`src/rtl/bsg_down_rd_ctrl_if.sv`:
```
// Buffer read port plus core valid/ready word port of the downstream read controller.
interface bsg_down_rd_ctrl_if #(
  parameter int unsigned PTR_LG = 6
);
  logic [PTR_LG-1:0] buffer_addr1;
  logic              buffer_ren1;
  logic [15:0]       buffer_rdata1;
  logic [31:0]       core_data_out;
  logic              core_valid_out;
  logic              core_ready;

  modport master (
    output buffer_addr1, buffer_ren1, core_data_out, core_valid_out,
    input  buffer_rdata1, core_ready
  );

  modport slave (
    input  buffer_addr1, buffer_ren1, core_data_out, core_valid_out,
    output buffer_rdata1, core_ready
  );
endinterface

```
`src/rtl/bsg_down_rd_ctrl.sv`:
```
// Core-side read controller: pairs 16-bit buffer entries into 32-bit core words,
// advances the read pointer and returns credit tokens to the io side.
module bsg_down_rd_ctrl #(
  parameter int unsigned PTR_LG      = 6,
  parameter int unsigned TOKEN_WORDS = 2
) (
  input  logic              clk,
  input  logic              rst,
  input  logic [PTR_LG:0]   wptr,
  output logic [PTR_LG:0]   rptr,
  output logic              io_token_out,
  output logic [PTR_LG:0]   occupancy,
  output logic              ptr_err,
  bsg_down_rd_ctrl_if.master bus
);

  localparam int unsigned PW    = PTR_LG + 1;
  localparam int unsigned AW    = PTR_LG;
  localparam int unsigned CNT_W = (TOKEN_WORDS > 1) ? $clog2(TOKEN_WORDS) : 1;

  typedef enum logic [1:0] {IDLE, LO, HI, HOLD} state_t;

  state_t           state;
  logic [CNT_W-1:0] credit;
  logic             avail;

  assign occupancy = wptr - rptr;
  assign avail     = (occupancy >= PW'(2));

  // Read port is driven straight from state so data lands exactly one cycle later.
  always_comb begin
    bus.buffer_ren1  = 1'b0;
    bus.buffer_addr1 = '0;
    case (state)
      IDLE: begin
        if (avail) begin
          bus.buffer_ren1  = 1'b1;
          bus.buffer_addr1 = rptr[AW-1:0];
        end
      end
      LO: begin
        bus.buffer_ren1  = 1'b1;
        bus.buffer_addr1 = rptr[AW-1:0] + AW'(1);
      end
      HOLD: begin
        if (bus.core_ready && avail) begin
          bus.buffer_ren1  = 1'b1;
          bus.buffer_addr1 = rptr[AW-1:0];
        end
      end
      default: ;
    endcase
  end

  always_ff @(posedge clk) begin
    if (rst) begin
      state              <= IDLE;
      rptr               <= '0;
      bus.core_data_out  <= '0;
      bus.core_valid_out <= 1'b0;
      io_token_out       <= 1'b0;
      credit             <= '0;
      ptr_err            <= 1'b0;
    end else begin
      io_token_out <= 1'b0;

      // Writer overran the reader; flagged only, no recovery.
      if (occupancy > PW'(1 << PTR_LG)) begin
        ptr_err <= 1'b1;
      end

      case (state)
        IDLE: begin
          if (avail) begin
            state <= LO;
          end
        end
        LO: begin
          bus.core_data_out[15:0] <= bus.buffer_rdata1;
          state                   <= HI;
        end
        HI: begin
          bus.core_data_out[31:16] <= bus.buffer_rdata1;
          bus.core_valid_out       <= 1'b1;
          rptr                     <= rptr + PW'(2);
          state                    <= HOLD;
          // Entries are freed here, so credit is returned on the pointer advance.
          if (credit == CNT_W'(TOKEN_WORDS - 1)) begin
            credit       <= '0;
            io_token_out <= 1'b1;
          end else begin
            credit <= credit + CNT_W'(1);
          end
        end
        HOLD: begin
          if (bus.core_ready) begin
            bus.core_valid_out <= 1'b0;
            state              <= avail ? LO : IDLE;
          end
        end
        default: state <= IDLE;
      endcase
    end
  end

endmodule

```
`src/flat_wrapper.sv`:
```
// flat-port wrapper written by rule: the top's interface ports become plain ports
module bsg_down_rd_ctrl_flat 
#(
  parameter int unsigned PTR_LG      = 6,
  parameter int unsigned TOKEN_WORDS = 2
)
  (clk, rst, wptr, rptr, io_token_out, occupancy, ptr_err, bus_buffer_addr1, bus_buffer_ren1, bus_core_data_out, bus_core_valid_out, bus_buffer_rdata1, bus_core_ready);
  bsg_down_rd_ctrl_if #(.PTR_LG(PTR_LG)) bus_i ();
  input  logic clk;
  input  logic rst;
  input  logic [PTR_LG:0] wptr;
  output logic [PTR_LG:0] rptr;
  output logic io_token_out;
  output logic [PTR_LG:0] occupancy;
  output logic ptr_err;
  output wire logic [$bits(bus_i.buffer_addr1)-1:0] bus_buffer_addr1;
  output wire logic [$bits(bus_i.buffer_ren1)-1:0] bus_buffer_ren1;
  output wire logic [$bits(bus_i.core_data_out)-1:0] bus_core_data_out;
  output wire logic [$bits(bus_i.core_valid_out)-1:0] bus_core_valid_out;
  input wire logic [$bits(bus_i.buffer_rdata1)-1:0] bus_buffer_rdata1;
  input wire logic [$bits(bus_i.core_ready)-1:0] bus_core_ready;
  assign bus_buffer_addr1 = bus_i.buffer_addr1;
  assign bus_buffer_ren1 = bus_i.buffer_ren1;
  assign bus_core_data_out = bus_i.core_data_out;
  assign bus_core_valid_out = bus_i.core_valid_out;
  assign bus_i.buffer_rdata1 = bus_buffer_rdata1;
  assign bus_i.core_ready = bus_core_ready;
  bsg_down_rd_ctrl #(.PTR_LG(PTR_LG), .TOKEN_WORDS(TOKEN_WORDS)) u_core (.clk(clk), .rst(rst), .wptr(wptr), .rptr(rptr), .io_token_out(io_token_out), .occupancy(occupancy), .ptr_err(ptr_err), .bus(bus_i));
endmodule
```
`config.mk`:
```
export PLATFORM = ihp-sg13g2
export DESIGN_NAME = bsg_down_rd_ctrl_flat
export DESIGN_NICKNAME = d
export VERILOG_FILES = /design/src/rtl/bsg_down_rd_ctrl_if.sv /design/src/rtl/bsg_down_rd_ctrl.sv /design/src/flat_wrapper.sv
export SDC_FILE = /design/constraint.sdc
export NUM_CORES = 1
export LEC_CHECK = 0
export ABC_AREA = 1
export BUFFER_PORTS_ARGS = -buffer_cell sg13g2_buf_2
export CORE_MARGIN = 24
export CORE_UTILIZATION = 50
export DETAILED_ROUTE_END_ITERATION = 7
export PLACE_DENSITY = 0.87
export REMOVE_ABC_BUFFERS = 1
export SLEW_MARGIN = 5
export SYNTH_ARGS = -nofsm -noshare
export SYNTH_HDL_FRONTEND = slang
export SYNTH_SLANG_ARGS = --single-unit
```
`constraint.sdc`:
```
create_clock -name clk -period 1.4 [get_ports clk]
set_input_delay 0 -clock clk [delete_from_list [all_inputs] [get_ports clk]]
set_output_delay 0 -clock clk [all_outputs]
set_load 0.005 [all_outputs]
```
# == Word-level counts from Yosys, hierarchy flattened ==
# Cells that the tools add are included.
# op_classes
n_addsub,4
n_lt_le_gt_ge,2
n_eq_ne,5
n_mux,14
n_bitwise,1
n_reduce_logical,6
# ops
cell,count
$pmux 6 s3,1
$mux 6,2
$pmux 2 s4,1
$add 7x2->7 const B,1
$ge 7x2->1 const B,1
$gt 7x7->1 const B,1
$sub 7x7->7,1
$add 6x1->6 const B,1
$mux 1,6
$eq 2x2->1 const B,2
$mux 2,2
$reduce_and 2->1,2
$pmux 1 s3,1
$eq 2x1->1 const B,1
$logic_not 2->1,1
$ne 2x1->1 const B,1
$ne 2x2->1 const B,1
$pmux 1 s2,1
$reduce_bool 2->1,1
$reduce_or 2->1,1
$add 1x1->1 const B,1
$logic_and 1x1->1,1
$not 1->1,1
# totals
register_bits,45
inputBits,26
output_inout_bits,56

# == Logic depth before layout (Yosys ltp) ==
# Gate-level depths: netlist of the first run.
# depth
depth_word,5
ltp_mapped,14

# == Least setup slack after synthesis of the first run ==
# OpenSTA, ideal clock, no wires.
# synth_path
path_kind,register -> register
startpoint,reg u_core.rptr[1]
endpoint,reg u_core.ptr_err
arrival_ps,974
required_ps,1276
slack_ps,302
path_stages_with_launch,12
n_path_buf,0
cell_sequence,dfrbpq_1 > inv_4 > nor2_2 > o21ai_1 > nand2_1 > nand2_2 > xor2_1 > nand2b_1 > nor2_2 > nand2b_1 > a21oi_1 > nor2_1
# synth_between
elab_chain_cells,2
# synth_rtl
element,line,rtl
"start, declared",bsg_down_rd_ctrl.sv:10,"output logic [PTR_LG:0] rptr,"
"start signal, assigned",bsg_down_rd_ctrl.sv:85,rptr <= rptr + PW'(2);
$sub 7x7->7,bsg_down_rd_ctrl.sv:27,assign occupancy = wptr - rptr;
named net occupancy[4],flat_wrapper.sv:14,output logic [PTR_LG:0] occupancy;
$gt 7x7->1,bsg_down_rd_ctrl.sv:68,if (occupancy > PW'(1 << PTR_LG)) begin
"end signal, assigned",bsg_down_rd_ctrl.sv:63,ptr_err <= 1'b0;
"end signal, assigned",bsg_down_rd_ctrl.sv:69,ptr_err <= 1'b1;
"end, declared",bsg_down_rd_ctrl.sv:13,"output logic ptr_err,"
# The timed path passes the listed nets, and every way through them passes these cells.
# A chain may end at the register's enable or synchronous reset.

# == Worst setup path after layout of the first run ==
# layout_path
startpoint,reg u_core.rptr[1]
endpoint,out bus_buffer_addr1[2]
# layout_between
elab_chain_cells,5
elab_cells_between_ends,7
classes_between,add/sub: 2; order compare: 1; mux: 3; reduce/logical: 1
# layout_rtl
element,line,rtl
$sub 7x7->7,bsg_down_rd_ctrl.sv:27,
$ge 7x2->1,bsg_down_rd_ctrl.sv:28,assign avail = (occupancy >= PW'(2));
$logic_and 1x1->1,bsg_down_rd_ctrl.sv:46,if (bus.core_ready && avail) begin
$mux 6,bsg_down_rd_ctrl.sv:46,
$pmux 6 s3 *,bsg_down_rd_ctrl.sv:34,case (state)
"end, declared",flat_wrapper.sv:16,output wire logic [$bits(bus_i.buffer_addr1)-1:0] bus_buffer_addr1;
# Every way passes the cells marked *; elsewhere a longest branch is shown, timed or not.

==> metrics.md, run 1 <==
| Metric | Value |
|---|---|
| Tap Cells | `0` |
| Commonest cells post-synth | `44 x dfrbpq_1, 42 x a21oi_1, 36 x o21ai_1, 30 x inv_1` |
| Initial Util | `0.517` |
| Die H | `134 microns` |
| Post-synthesis sequential area ratio | `0.583` |
| CTS Root Cell | `buf_4` |
| Via-to-Cell Ratio | `4.90` |
| Final Cycle Share | `1.02` |
| Core Rows | `22` |
| Placed Area | `4750 sq um` |
| Final setup margin | `-0.0224 ns` |
| Proportion of layout cells with a drive suffix above 1 | `0.285` |
| Netlist cell types | `19` |
| Global-route wire length before repair | `13100 microns` |
| Cell taking the most area after synthesis | `dfrbpq_1` |
| Critical Path Start Type | `flop` |
| Via count | `1925` |
| Setup TNS | `-0.0878 ns` |
| CTS Buf Count | `9` |
| #FFs+latches synth | `44` |
| Final Skew | `0.00367 ns` |
| Post-Route Utilization | `0.744` |
| Number of global-route vias before repair | `1988` |
| Slowest stage cell, crit path | `dfrbpq_2` |
| Full die area | `17900 sq um` |
| Initial antenna violation count | `0` |
| Total GRT Usage | `0.0667` |
| Final setup violation count | `6` |
| Max Root-Sink Buffers | `2` |
| Post-route DRC | `0` |
| Area Overhead vs Synth | `43.8%` |
| Synth Area per Inst | `16.4 sq um` |
| Crit end category | `output port` |
| Largest delay share family, worst path | `simple AND/OR/NAND/NOR gates` |
| Worst slew pin tran | `0.238 ns` |
| RSZ-0062 raised after global routing | `yes` |
| PwrDens | `527 nW/um^2` |
| Drt total wl | `8810 microns` |
| Final GP Congestion | `0.545` |
| Final Non-Filler Cells | `393` |
| Worst VDD drop | `4.09 mV` |
| Status | `complete, but fails checks` |
| Worst-path clk slew | `0.05 ns` |
| Synth Cell Area | `3690 sq um` |
| Synth Warn # | `1` |
| Die W | `134 microns` |
| Failing checks | `negative setup slack` |
| Primary FF master, synth | `dfrbpq_1` |
| Top cells by area, synth | `dfrbpq_1 58%, a21oi_1 10%, o21ai_1 8.8%, inv_1 4.4%, xnor2_1 2.8%` |
| Count leader, synth | `dfrbpq_1` |
| H-tree depth | `3` |
| Total congestion overflow | `0` |
| Worst endpoint required time | `1.40 ns` |
| Max-slew violation count | `0` |
| Worst Min Path Start | `bus_core_ready` |
| Post-route cell area | `5310 sq um` |
| CTS sink cnt | `44` |
| Max-cap violations | `0` |
| Crit-path cells | `inv_4, nor2_2, o21ai_1, nand2_1, nand2_2, nand2_2, nand2_2, xnor2_1, nor2_2, nand2_2, nand2_2, a21oi_2, buf_2` |
| TritonCTS clock tree | `built` |
| Clk Latency, worst-skew pair | `0.23 ns` |
| WP buf/inv | `2` |
| Port bufs | `80` |
| Drt wl/cell | `22.4 microns` |
| Synth top area share | `0.583` |
| Reg2reg start | `u_core.rptr[1]$_SDFFE_PP0P_` |
| I/O pin cnt | `82` |
| Most used cell, CP | `nand2_2` |
| Core Box Area | `7150 sq um` |
| Min Tclk post-route | `1.42 ns` |
| Fin Hold WS | `0.0308 ns` |
| Fin. Hold Viols | `0` |
| Critical path's largest stage delay | `0.20 ns` |
| Ant. Diodes | `0` |
| ANT nets after route | `0` |
| Hold WC Path Type | `in2reg` |
| Starting DRT DRC Count | `101` |
| Slew headroom | `0.905` |
| CP Launch Point | `u_core.rptr[1]$_SDFFE_PP0P_` |
| Pins over their fanout limit | `0` |
| Cells after synthesis | `225` |
| Nets | `417` |
| WP data arrival | `1.42 ns` |
| Achievable frequency | `703 MHz` |
| Pleak | `150 nW` |
| Worst-path maximum fanout | `6` |
| Largest net degree at the start of global routing | `9` |
| Placed cells | `351` |
| DP HPWL | `6690 microns` |
| Class of the most critical setup path | `reg2out` |
| Router iterations before antenna repair | `4` |
-- cells in the final DEF, fill, tap and decap left out, types with 2 or more instances in the layout --
master / count
a21oi_1: 37
a21oi_2: 5
buf_1: 27
buf_2: 80
buf_4: 9
dfrbpq_1: 42
dfrbpq_2: 2
dlygate4sd3_1: 17
inv_1: 34
inv_4: 2
nand2_1: 10
nand2_2: 8
nand2b_1: 3
nor2_1: 11
nor2_2: 5
nor3_1: 7
o21ai_1: 36
tiehi: 44
xnor2_1: 7
xor2_1: 3
-- flip-flops by register name, summed over array words and instances (netlist names) --
register / flops
u_core.bus.core_data_out: 32
u_core.bus.core_valid_out: 1
u_core.credit: 1
u_core.io_token_out: 1
u_core.ptr_err: 1
u_core.rptr: 6
u_core.state: 2
-- worst reg2reg max path: stages, from the launching register on --
cell	delay [ns]
dfrbpq_2	0.20
inv_4	0.03
nor2_2	0.07
o21ai_1	0.09
nand2_1	0.06
nand2_2	0.06
nand2_2	0.04
nand2_2	0.06
xnor2_1	0.14
nor2_2	0.10
nand2_2	0.07
buf_1	0.09
nand2_1	0.04
a21oi_1	0.07
-- final timing paths --
check                                           endpoint  slack [ns]  depth (start not counted)
setup reg to reg            u_core.state[0]$_SDFFE_PP0P_        0.15                         13
setup / recovery                     bus_buffer_addr1[2]       -0.02                         13
hold reg to reg              u_core.ptr_err$_SDFFE_PP0N_        0.30                          2
hold / removal    u_core.bus.core_valid_out$_SDFFE_PP0P_        0.03                          4
-- stage by stage --
step,power [mW],worst slack (ns)
detailed placement,2.25,0.191
global placement,2.23,0.248
global route,2.91,-0.175
CTS,2.79,-0.00758
floorplan,2.05,-0.106
finish,2.80,-0.0224
-- power by group --
group	internal (mW)	switching, mW
Sequential	1.84	0.0399
Combinational	0.181	0.209
Clock	0.245	0.283
-- layer usage --
metal	GRT usage	wire length [microns]
Metal5	0	0
Metal2	0.177	5080
Metal4	0	147
Metal3	0.0989	3580
-- repair_timing --
item | CTS | global route
gates resized for setup | 2 | 8
hold buffers | 17 | 0
pin swaps | 1 | 6
endpoints found under the hold margin | 35 | 0
setup buffers | 2 | 10
endpoints found under the setup margin | 6 | 6
-- logic make-up (layout without fill, tap and decap cells) --
group | count (synthesis) | after routing | share of synthesized area
flops | 44 | 44 | 0.583
compound gates | 78 | 78 | 0.192
xor+xnor | 10 | 10 | 0.0393
other cells | 2 | 45 | 0.00393
buf+inv | 45 | 170 | 0.0747
simple gates | 46 | 46 | 0.107
-- area by class of cell --
cell class                 instances  area (sq um)
clock inverter                     4          21.8
timing repair buffer             124          1200
clock buffer                       9           131
inverter                          33           192
sequential                        44          2160
multi-input combinational        134          1280
tie                               45           327
fill                             317          1830
No activity file was read; power rests on OpenSTA's default activity.
==> run 2: changes to the inputs <==
--- a/config.mk
+++ b/config.mk
@@ -7,10 +7,12 @@
 export LEC_CHECK = 0
 export ABC_AREA = 1
 export BUFFER_PORTS_ARGS = -buffer_cell sg13g2_buf_2
+export CELL_PAD_IN_SITES_DETAIL_PLACEMENT = 0
+export CELL_PAD_IN_SITES_GLOBAL_PLACEMENT = 1
 export CORE_MARGIN = 24
-export CORE_UTILIZATION = 50
+export CORE_UTILIZATION = 41
 export DETAILED_ROUTE_END_ITERATION = 7
-export PLACE_DENSITY = 0.87
+export PLACE_DENSITY = 0.92
 export REMOVE_ABC_BUFFERS = 1
 export SLEW_MARGIN = 5
 export SYNTH_ARGS = -nofsm -noshare
==> constraint.sdc (replaced) <==
create_clock -name clk -period 1.8 [get_ports clk]
set_input_delay 0 -clock clk [delete_from_list [all_inputs] [get_ports clk]]
set_output_delay 0 -clock clk [all_outputs]
set_load 0.005 [all_outputs]
==> run 2 against run 1 <==
Effect of this change:
- the run now ends clean
- sequential power shrank 22%
- via count shrank 4.1%
- register-to-register slack gained 0.35 ns
- clock power shrank 23%
- power shrank 23%
- clock skew shrank 0.0010 ns
==> metrics.md, run 2 (synthesized netlist as in run 1, its figures left out) <==
| Metric | Value |
|---|---|
| CTS Root Cell | `buf_4` |
| Max-cap violations | `0` |
| Drt wl/cell | `22.3 microns` |
| Max Root-Sink Buffers | `2` |
| DP HPWL | `6890 microns` |
| Worst-path clk slew | `0.05 ns` |
| Status | `completed` |
| Full die area | `20400 sq um` |
| Setup WS pre-CTS | `0.535 ns` |
| RSZ-0062 raised after global routing | `no` |
| Final Cycle Share | `0.811` |
| Largest net degree at the start of global routing | `9` |
| Final GP Congestion | `0.540` |
| Worst VDD drop | `3.45 mV` |
| WP data arrival | `1.46 ns` |
| CTS sink cnt | `44` |
| Fin. Hold Viols | `0` |
| ANT nets after route | `0` |
| Area Overhead vs Synth | `40.5%` |
| I/O pin cnt | `82` |
| Starting DRT DRC Count | `65` |
| Most common cell after layout, fill and taps aside | `buf_2` |
| Slew headroom | `0.858` |
| Achievable frequency | `685 MHz` |
| Worst slew pin tran | `0.355 ns` |
| Number of global-route vias before repair | `1991` |
| Total congestion overflow | `0` |
| Worst endpoint required time | `1.80 ns` |
| Tap Cells | `0` |
| Post-route DRC | `0` |
| Initial Util | `0.431` |
| Die H | `143 microns` |
| Setup TNS | `0 ns` |
| CTS resizes | `0` |
| H-tree depth | `3` |
| Critical Path Start Type | `flop` |
| Biggest regs | `u_core.bus.core_data_out: 32 flops, u_core.rptr: 6 flops, u_core.state: 2 flops` |
| Pins over their fanout limit | `0` |
| Pleak | `244 nW` |
| Global-route wire length before repair | `12800 microns` |
| Initial antenna violation count | `0` |
| Total GRT Usage | `0.0575` |
| Number of flip-flops in the largest register | `32` |
| Commonest non-fill, non-tap cells in the layout | `80 x buf_2, 44 x dfrbpq_1, 44 x tiehi` |
| Via count | `1847` |
| Die W | `143 microns` |
| Post-CTS setup buffer count | `0` |
| Hold WC Path Type | `in2reg` |
| Proportion of layout cells with a drive suffix above 1 | `0.270` |
| Clk Latency, worst-skew pair | `0.22 ns` |
| Drt total wl | `8530 microns` |
| Post-route cell area | `5190 sq um` |
| Reg with most FFs | `u_core.bus.core_data_out` |
| TritonCTS clock tree | `built` |
| Final setup margin | `0.340 ns` |
| Final setup violation count | `0` |
| Class of the most critical setup path | `reg2out` |
| Ant. Diodes | `0` |
| Min Tclk post-route | `1.46 ns` |
| Core Rows | `24` |
| Max-slew violation count | `0` |
| Worst-path maximum fanout | `6` |
| Final Skew | `0.00266 ns` |
| CTS Buf Count | `9` |
| Core Box Area | `8580 sq um` |
| # fillers | `446` |
| Placed Area | `4760 sq um` |
| Port bufs | `80` |
| Nets | `406` |
| Via-to-Cell Ratio | `4.84` |
| PwrDens | `417 nW/um^2` |
| Router iterations before antenna repair | `4` |
| Crit end category | `output port` |
run 2: cell count changes in the layout (fill, tap and decap cells not counted), sizes merged:
cell  previous run  this run
buf            116       105
run 2: power by group:
part	total, mW	switching (mW)	internal (mW)
sequential	1.46	0.0315	1.43
combinational	0.291	0.155	0.136
clock	0.409	0.218	0.191
run 2: final timing paths:
| kind | start | endpoint | slack, ns | cells after the start |
|---|---|---|---|---|
| setup / recovery | u_core.rptr[1]$_SDFFE_PP0P_ | bus_buffer_addr1[1] | 0.34 | 15 |
| hold reg to reg | u_core.ptr_err$_SDFFE_PP0N_ | u_core.ptr_err$_SDFFE_PP0N_ | 0.29 | 2 |
| hold / removal | bus_core_ready | u_core.bus.core_valid_out$_SDFFE_PP0P_ | 0.03 | 4 |
| setup reg to reg | u_core.state[1]$_SDFFE_PP0P_ | u_core.bus.core_data_out[21]$_SDFFE_PP0P_ | 0.50 | 7 |
run 2: final cells by class:
class	instances	area, sq um	area share
clock buffers	9	131	0.0252
clock inverters	4	21.8	0.00419
inverters	33	189	0.0364
multi-input cells	134	1250	0.240
flip-flops and latches	44	2160	0.415
tie cells	45	327	0.0629
repair buffers	113	1120	0.216
run 2: stage by stage:
stage,power [mW],hold slack (ns),instances,util
6_report,2.16,0.0279,382,0.605
4_1_cts,2.18,0.0214,382,0.605
3_5_place_dp,1.75,0.131,352,0.555
3_3_place_gp,1.74,0.127,352,0.555
5_1_grt,2.27,0.0311,382,0.605
2_1_floorplan,1.60,0,256,-
run 2: critical path, cell delays in order (launching register included):
cell and delay (ns):
dfrbpq_1 0.26, inv_4 0.05, nor2_2 0.07, o21ai_1 0.10, nand2_1 0.06, nand2_2 0.06
nand2_2 0.04, nand2_2 0.05, nand2_1 0.05, nand2_1 0.05, nand2_1 0.04, nand2_1 0.07
nand2_2 0.05, nand2_2 0.09, a21oi_1 0.10, buf_2 0.10
run 2: layer usage:
metal	GRT usage	routed length [microns]	share of wire
Metal3	0.100	4230	0.50
Metal5	0	14	0.0016
Metal2	0.133	4220	0.49
Metal4	0	70	0.0082
run 2: what timing repair did:
action,CTS,global route
hold buffers,17,0
endpoints found under the setup margin,0,0
endpoints found under the hold margin,37,0
==> run 3: changes to the inputs <==
--- a/config.mk
+++ b/config.mk
@@ -5,14 +5,14 @@
 export SDC_FILE = /design/constraint.sdc
 export NUM_CORES = 1
 export LEC_CHECK = 0
-export ABC_AREA = 1
+export ABC_AREA = 0
 export BUFFER_PORTS_ARGS = -buffer_cell sg13g2_buf_2
 export CELL_PAD_IN_SITES_DETAIL_PLACEMENT = 0
 export CELL_PAD_IN_SITES_GLOBAL_PLACEMENT = 1
 export CORE_MARGIN = 24
-export CORE_UTILIZATION = 41
+export CORE_UTILIZATION = 39
 export DETAILED_ROUTE_END_ITERATION = 7
-export PLACE_DENSITY = 0.92
+export PLACE_DENSITY = 0.87
 export REMOVE_ABC_BUFFERS = 1
 export SLEW_MARGIN = 5
 export SYNTH_ARGS = -nofsm -noshare
==> constraint.sdc (replaced) <==
create_clock -name clk -period 1.45 [get_ports clk]
set_input_delay 0 -clock clk [delete_from_list [all_inputs] [get_ports clk]]
set_output_delay 0 -clock clk [all_outputs]
set_load 0.005 [all_outputs]
==> run 3 against run 2 <==
Effect of this change:
- the run now ends with negative setup slack unresolved
- first-iteration DRC count is 85% higher
- sequential cell count unchanged
- global-route usage grew 0.29 points
- clock power grew 26%
- setup slack got worse by 0.43 ns
==> metrics.md, run 3 <==
| Metric | Value |
|---|---|
| Status | `complete, but fails checks` |
| Failing checks | `negative setup slack` |
| Ant. Diodes | `0` |
| Cell taking the most area after synthesis | `dfrbpq_1` |
| ANT nets after route | `0` |
| Mux cell area share after synthesis | `0` |
| Clk network pwr share | `0.198` |
| Starting DRT DRC Count | `120` |
| Pleak | `287 nW` |
| Largest family of logic cells by synthesized area | `simple AND/OR/NAND/NOR gates` |
| Sequential power share | `0.673` |
| Crit-path cells | `nor2b_2, a221oi_1, buf_2, o21ai_1, or3_1, nand3_1, a22oi_1, buf_2, and2_1, buf_2` |
| Commonest non-fill, non-tap cells in the layout | `88 x buf_2, 74 x nand2_1, 44 x tiehi` |
| Port bufs | `80` |
| Max-slew violation count | `0` |
| Final Skew | `0.00598 ns` |
| Worst endpoint required time | `1.45 ns` |
| Worst slew pin tran | `0.263 ns` |
| Drt total wl | `9730 microns` |
| Crit. path cell count | `10` |
| Final setup violation count | `6` |
| Achievable frequency | `650 MHz` |
| Full die area | `22200 sq um` |
| #FFs+latches synth | `44` |
| Class of the most critical setup path | `reg2out` |
| Die H | `149 microns` |
| XOR/XNOR Fraction of Synth Area | `0.0584` |
| Placed cells | `385` |
| Final Cycle Share | `1.06` |
| CTS sink cnt | `44` |
| Total GRT Usage | `0.0604` |
| Via-to-Cell Ratio | `4.86` |
| PwrDens | `459 nW/um^2` |
| Max-cap violations | `0` |
| Primary FF master, synth | `dfrbpq_1` |
| Post-Route Utilization | `0.572` |
| Post-route DRC | `0` |
| Top cells by area, synth | `dfrbpq_1 54%, nand2_1 14%, a21oi_1 8.7%, xor2_1 3.3%, buf_1 2.7%` |
| Endpoint, Worst Hold | `u_core.ptr_err$_SDFFE_PP0N_` |
| Compound-Gate Fraction of Synth Area | `0.109` |
| WP data arrival | `1.54 ns` |
| Biggest regs | `u_core.bus.core_data_out: 32 flops, u_core.rptr: 6 flops, u_core.state: 2 flops` |
| R2r endpoint | `u_core.ptr_err$_SDFFE_PP0N_` |
| Synth Area per Inst | `15.7 sq um` |
| Switching share of total power | `0.183` |
| Core Rows | `26` |
| Synth Cell Area | `3970 sq um` |
| Reg2Reg Setup Slack | `0.12 ns` |
| Worst-path maximum fanout | `6` |
| Crit end category | `output port` |
| Worst-path clk slew | `0.05 ns` |
| Core Box Area | `9910 sq um` |
| Total power | `2.60 mW` |
| DP HPWL | `7480 microns` |
| Worst Min Path Start | `wptr[0]` |
| Pint | `2.12 mW` |
| CTS Buf Count | `9` |
| Hold WC Path Type | `in2reg` |
| Largest delay share family, worst path | `simple AND/OR/NAND/NOR gates` |
| Proportion of layout cells with a drive suffix above 1 | `0.248` |
| Netlist cell types | `27` |
| Initial Util | `0.401` |
| Pins over their fanout limit | `0` |
| Setup TNS | `-0.432 ns` |
| Setup WS pre-CTS | `0.0713 ns` |
| Count leader, synth | `nand2_1` |
| Via count | `2096` |
| Initial antenna violation count | `0` |
| WP buf/inv | `3` |
| Fin. Hold Viols | `0` |
| Final GP Congestion | `0.527` |
| Gate power share | `0.129` |
| Fin Hold WS | `0.00309 ns` |
| Commonest cells post-synth | `74 x nand2_1, 44 x dfrbpq_1, 38 x a21oi_1, 15 x buf_1, 15 x nor2_1` |
| Reg2reg start | `u_core.rptr[1]$_SDFFE_PP0P_` |
| Max Root-Sink Buffers | `2` |
| CTS Root Cell | `buf_4` |
| Drt wl/cell | `22.6 microns` |
| Clk Latency, worst-skew pair | `0.23 ns` |
| H-tree depth | `3` |
| Cells after synthesis | `253` |
| Worst VDD drop | `4.07 mV` |
| Synth top area share | `0.542` |
| Placed Area | `5060 sq um` |
| Die W | `149 microns` |
| Critical Path Start Type | `flop` |
| Post-route cell area | `5670 sq um` |
| Tap Cells | `0` |
| Router iterations before antenna repair | `4` |
| WHS Path Cells | `3` |
| Min Tclk post-route | `1.54 ns` |
| Slowest stage cell, crit path | `dfrbpq_2` |
| Post-synthesis sequential area ratio | `0.542` |
| Most common cell after layout, fill and taps aside | `buf_2` |
| I/O pin cnt | `82` |
| TritonCTS clock tree | `built` |
| Number of global-route vias before repair | `2187` |
| Most used cell, CP | `buf_2` |
| Number of flip-flops in the largest register | `32` |
| Worst Reg2Reg Path Length in Cells | `11` |
| Reg with most FFs | `u_core.bus.core_data_out` |
| Slew headroom | `0.895` |
| Sw Pwr | `0.476 mW` |
| RSZ-0062 raised after global routing | `yes` |
| Final Non-Filler Cells | `431` |
| Critical path's largest stage delay | `0.19 ns` |
| Area Overhead vs Synth | `42.7%` |
| Final setup margin | `-0.0892 ns` |
| Synth Warn # | `1` |
| Largest net degree at the start of global routing | `9` |
| Simple-gate share of the synthesized area | `0.245` |
| Nets | `455` |
| Global-route wire length before repair | `14700 microns` |
| Total congestion overflow | `0` |
## run 3: cell types whose count changed after synthesis, moves of 3 or more
cell	previous run	this run
a21oi_1	42	38
and2_1	1	6
buf_1	12	15
inv_1	30	6
nand2_1	12	74
nand2_2	6	0
nand3_1	1	4
nor2_1	11	15
nor2_2	5	0
nor2b_1	0	5
nor3_1	7	4
o21ai_1	36	7
xor2_1	3	9
## run 3: area by class of cell
class | count | area, sq um
Clock buffer | 9 | 131
Tie cell | 45 | 327
Timing Repair Buffer | 138 | 1340
Inverter | 6 | 38.1
Sequential cell | 44 | 2160
Clock inverter | 4 | 21.8
Multi-Input combinational cell | 185 | 1650
Fill cell | 597 | 4240
## run 3: worst min-delay path: cells and delay by family
family,cells,cell delay (ns)
AOI/OAI and AO/OA,2,0.13
buffers and inverters,1,0.06
## run 3: routing by layer
metal	GRT usage	vias to the layer above	wire length [microns]
Metal1	-	1161	-
Metal2	0.168	909	5860
Metal3	0.0836	26	3770
Metal4	0	0	103
Metal5	0	-	0
## run 3: worst max-delay path by stage
stage	startpoint	endpoint	slack, ns
after CTS	u_core.rptr[2]$_SDFFE_PP0P_	bus_buffer_addr1[4]	-0.04
after global routing	u_core.rptr[2]$_SDFFE_PP0P_	bus_buffer_addr1[3]	-0.23
after detailed placement	u_core.rptr[2]$_SDFFE_PP0P_	bus_buffer_addr1[4]	0.07
after global placement	u_core.rptr[2]$_SDFFE_PP0P_	bus_buffer_addr1[4]	0.12
final	u_core.rptr[1]$_SDFFE_PP0P_	bus_buffer_addr1[1]	-0.09
after floorplan	u_core.state[1]$_SDFFE_PP0P_	u_core.rptr[6]$_SDFFE_PP0P_	0.05
## run 3: timing repair
| action | in CTS | in global routing |
|---|---|---|
| hold buffers | 18 | 0 |
| resized for setup | 5 | 9 |
| endpoints found under the hold margin | 32 | 0 |
| setup endpoints to repair | 6 | 12 |
| pin swaps | 8 | 6 |
| setup buffers | 11 | 7 |
## run 3: cells by family (layout without fill, tap and decap cells)
| group | Yosys count | in the layout |
|---|---|---|
| other cells | 2 | 45 |
| simple gates | 122 | 122 |
| compound gates | 47 | 47 |
| flops | 44 | 44 |
| buf+inv | 22 | 157 |
| xor+xnor | 16 | 16 |
## run 3: power by group through the flow
| stage | Sequential, mW | Clock, mW | Combinational, mW |
|---|---|---|---|
| after floorplan | 1.77 | 0 | 0.120 |
| after global placement | 1.77 | 0 | 0.286 |
| after detailed placement | 1.77 | 0 | 0.290 |
| after CTS | 1.75 | 0.537 | 0.330 |
| after global routing | 1.75 | 0.582 | 0.376 |
| final | 1.75 | 0.516 | 0.335 |
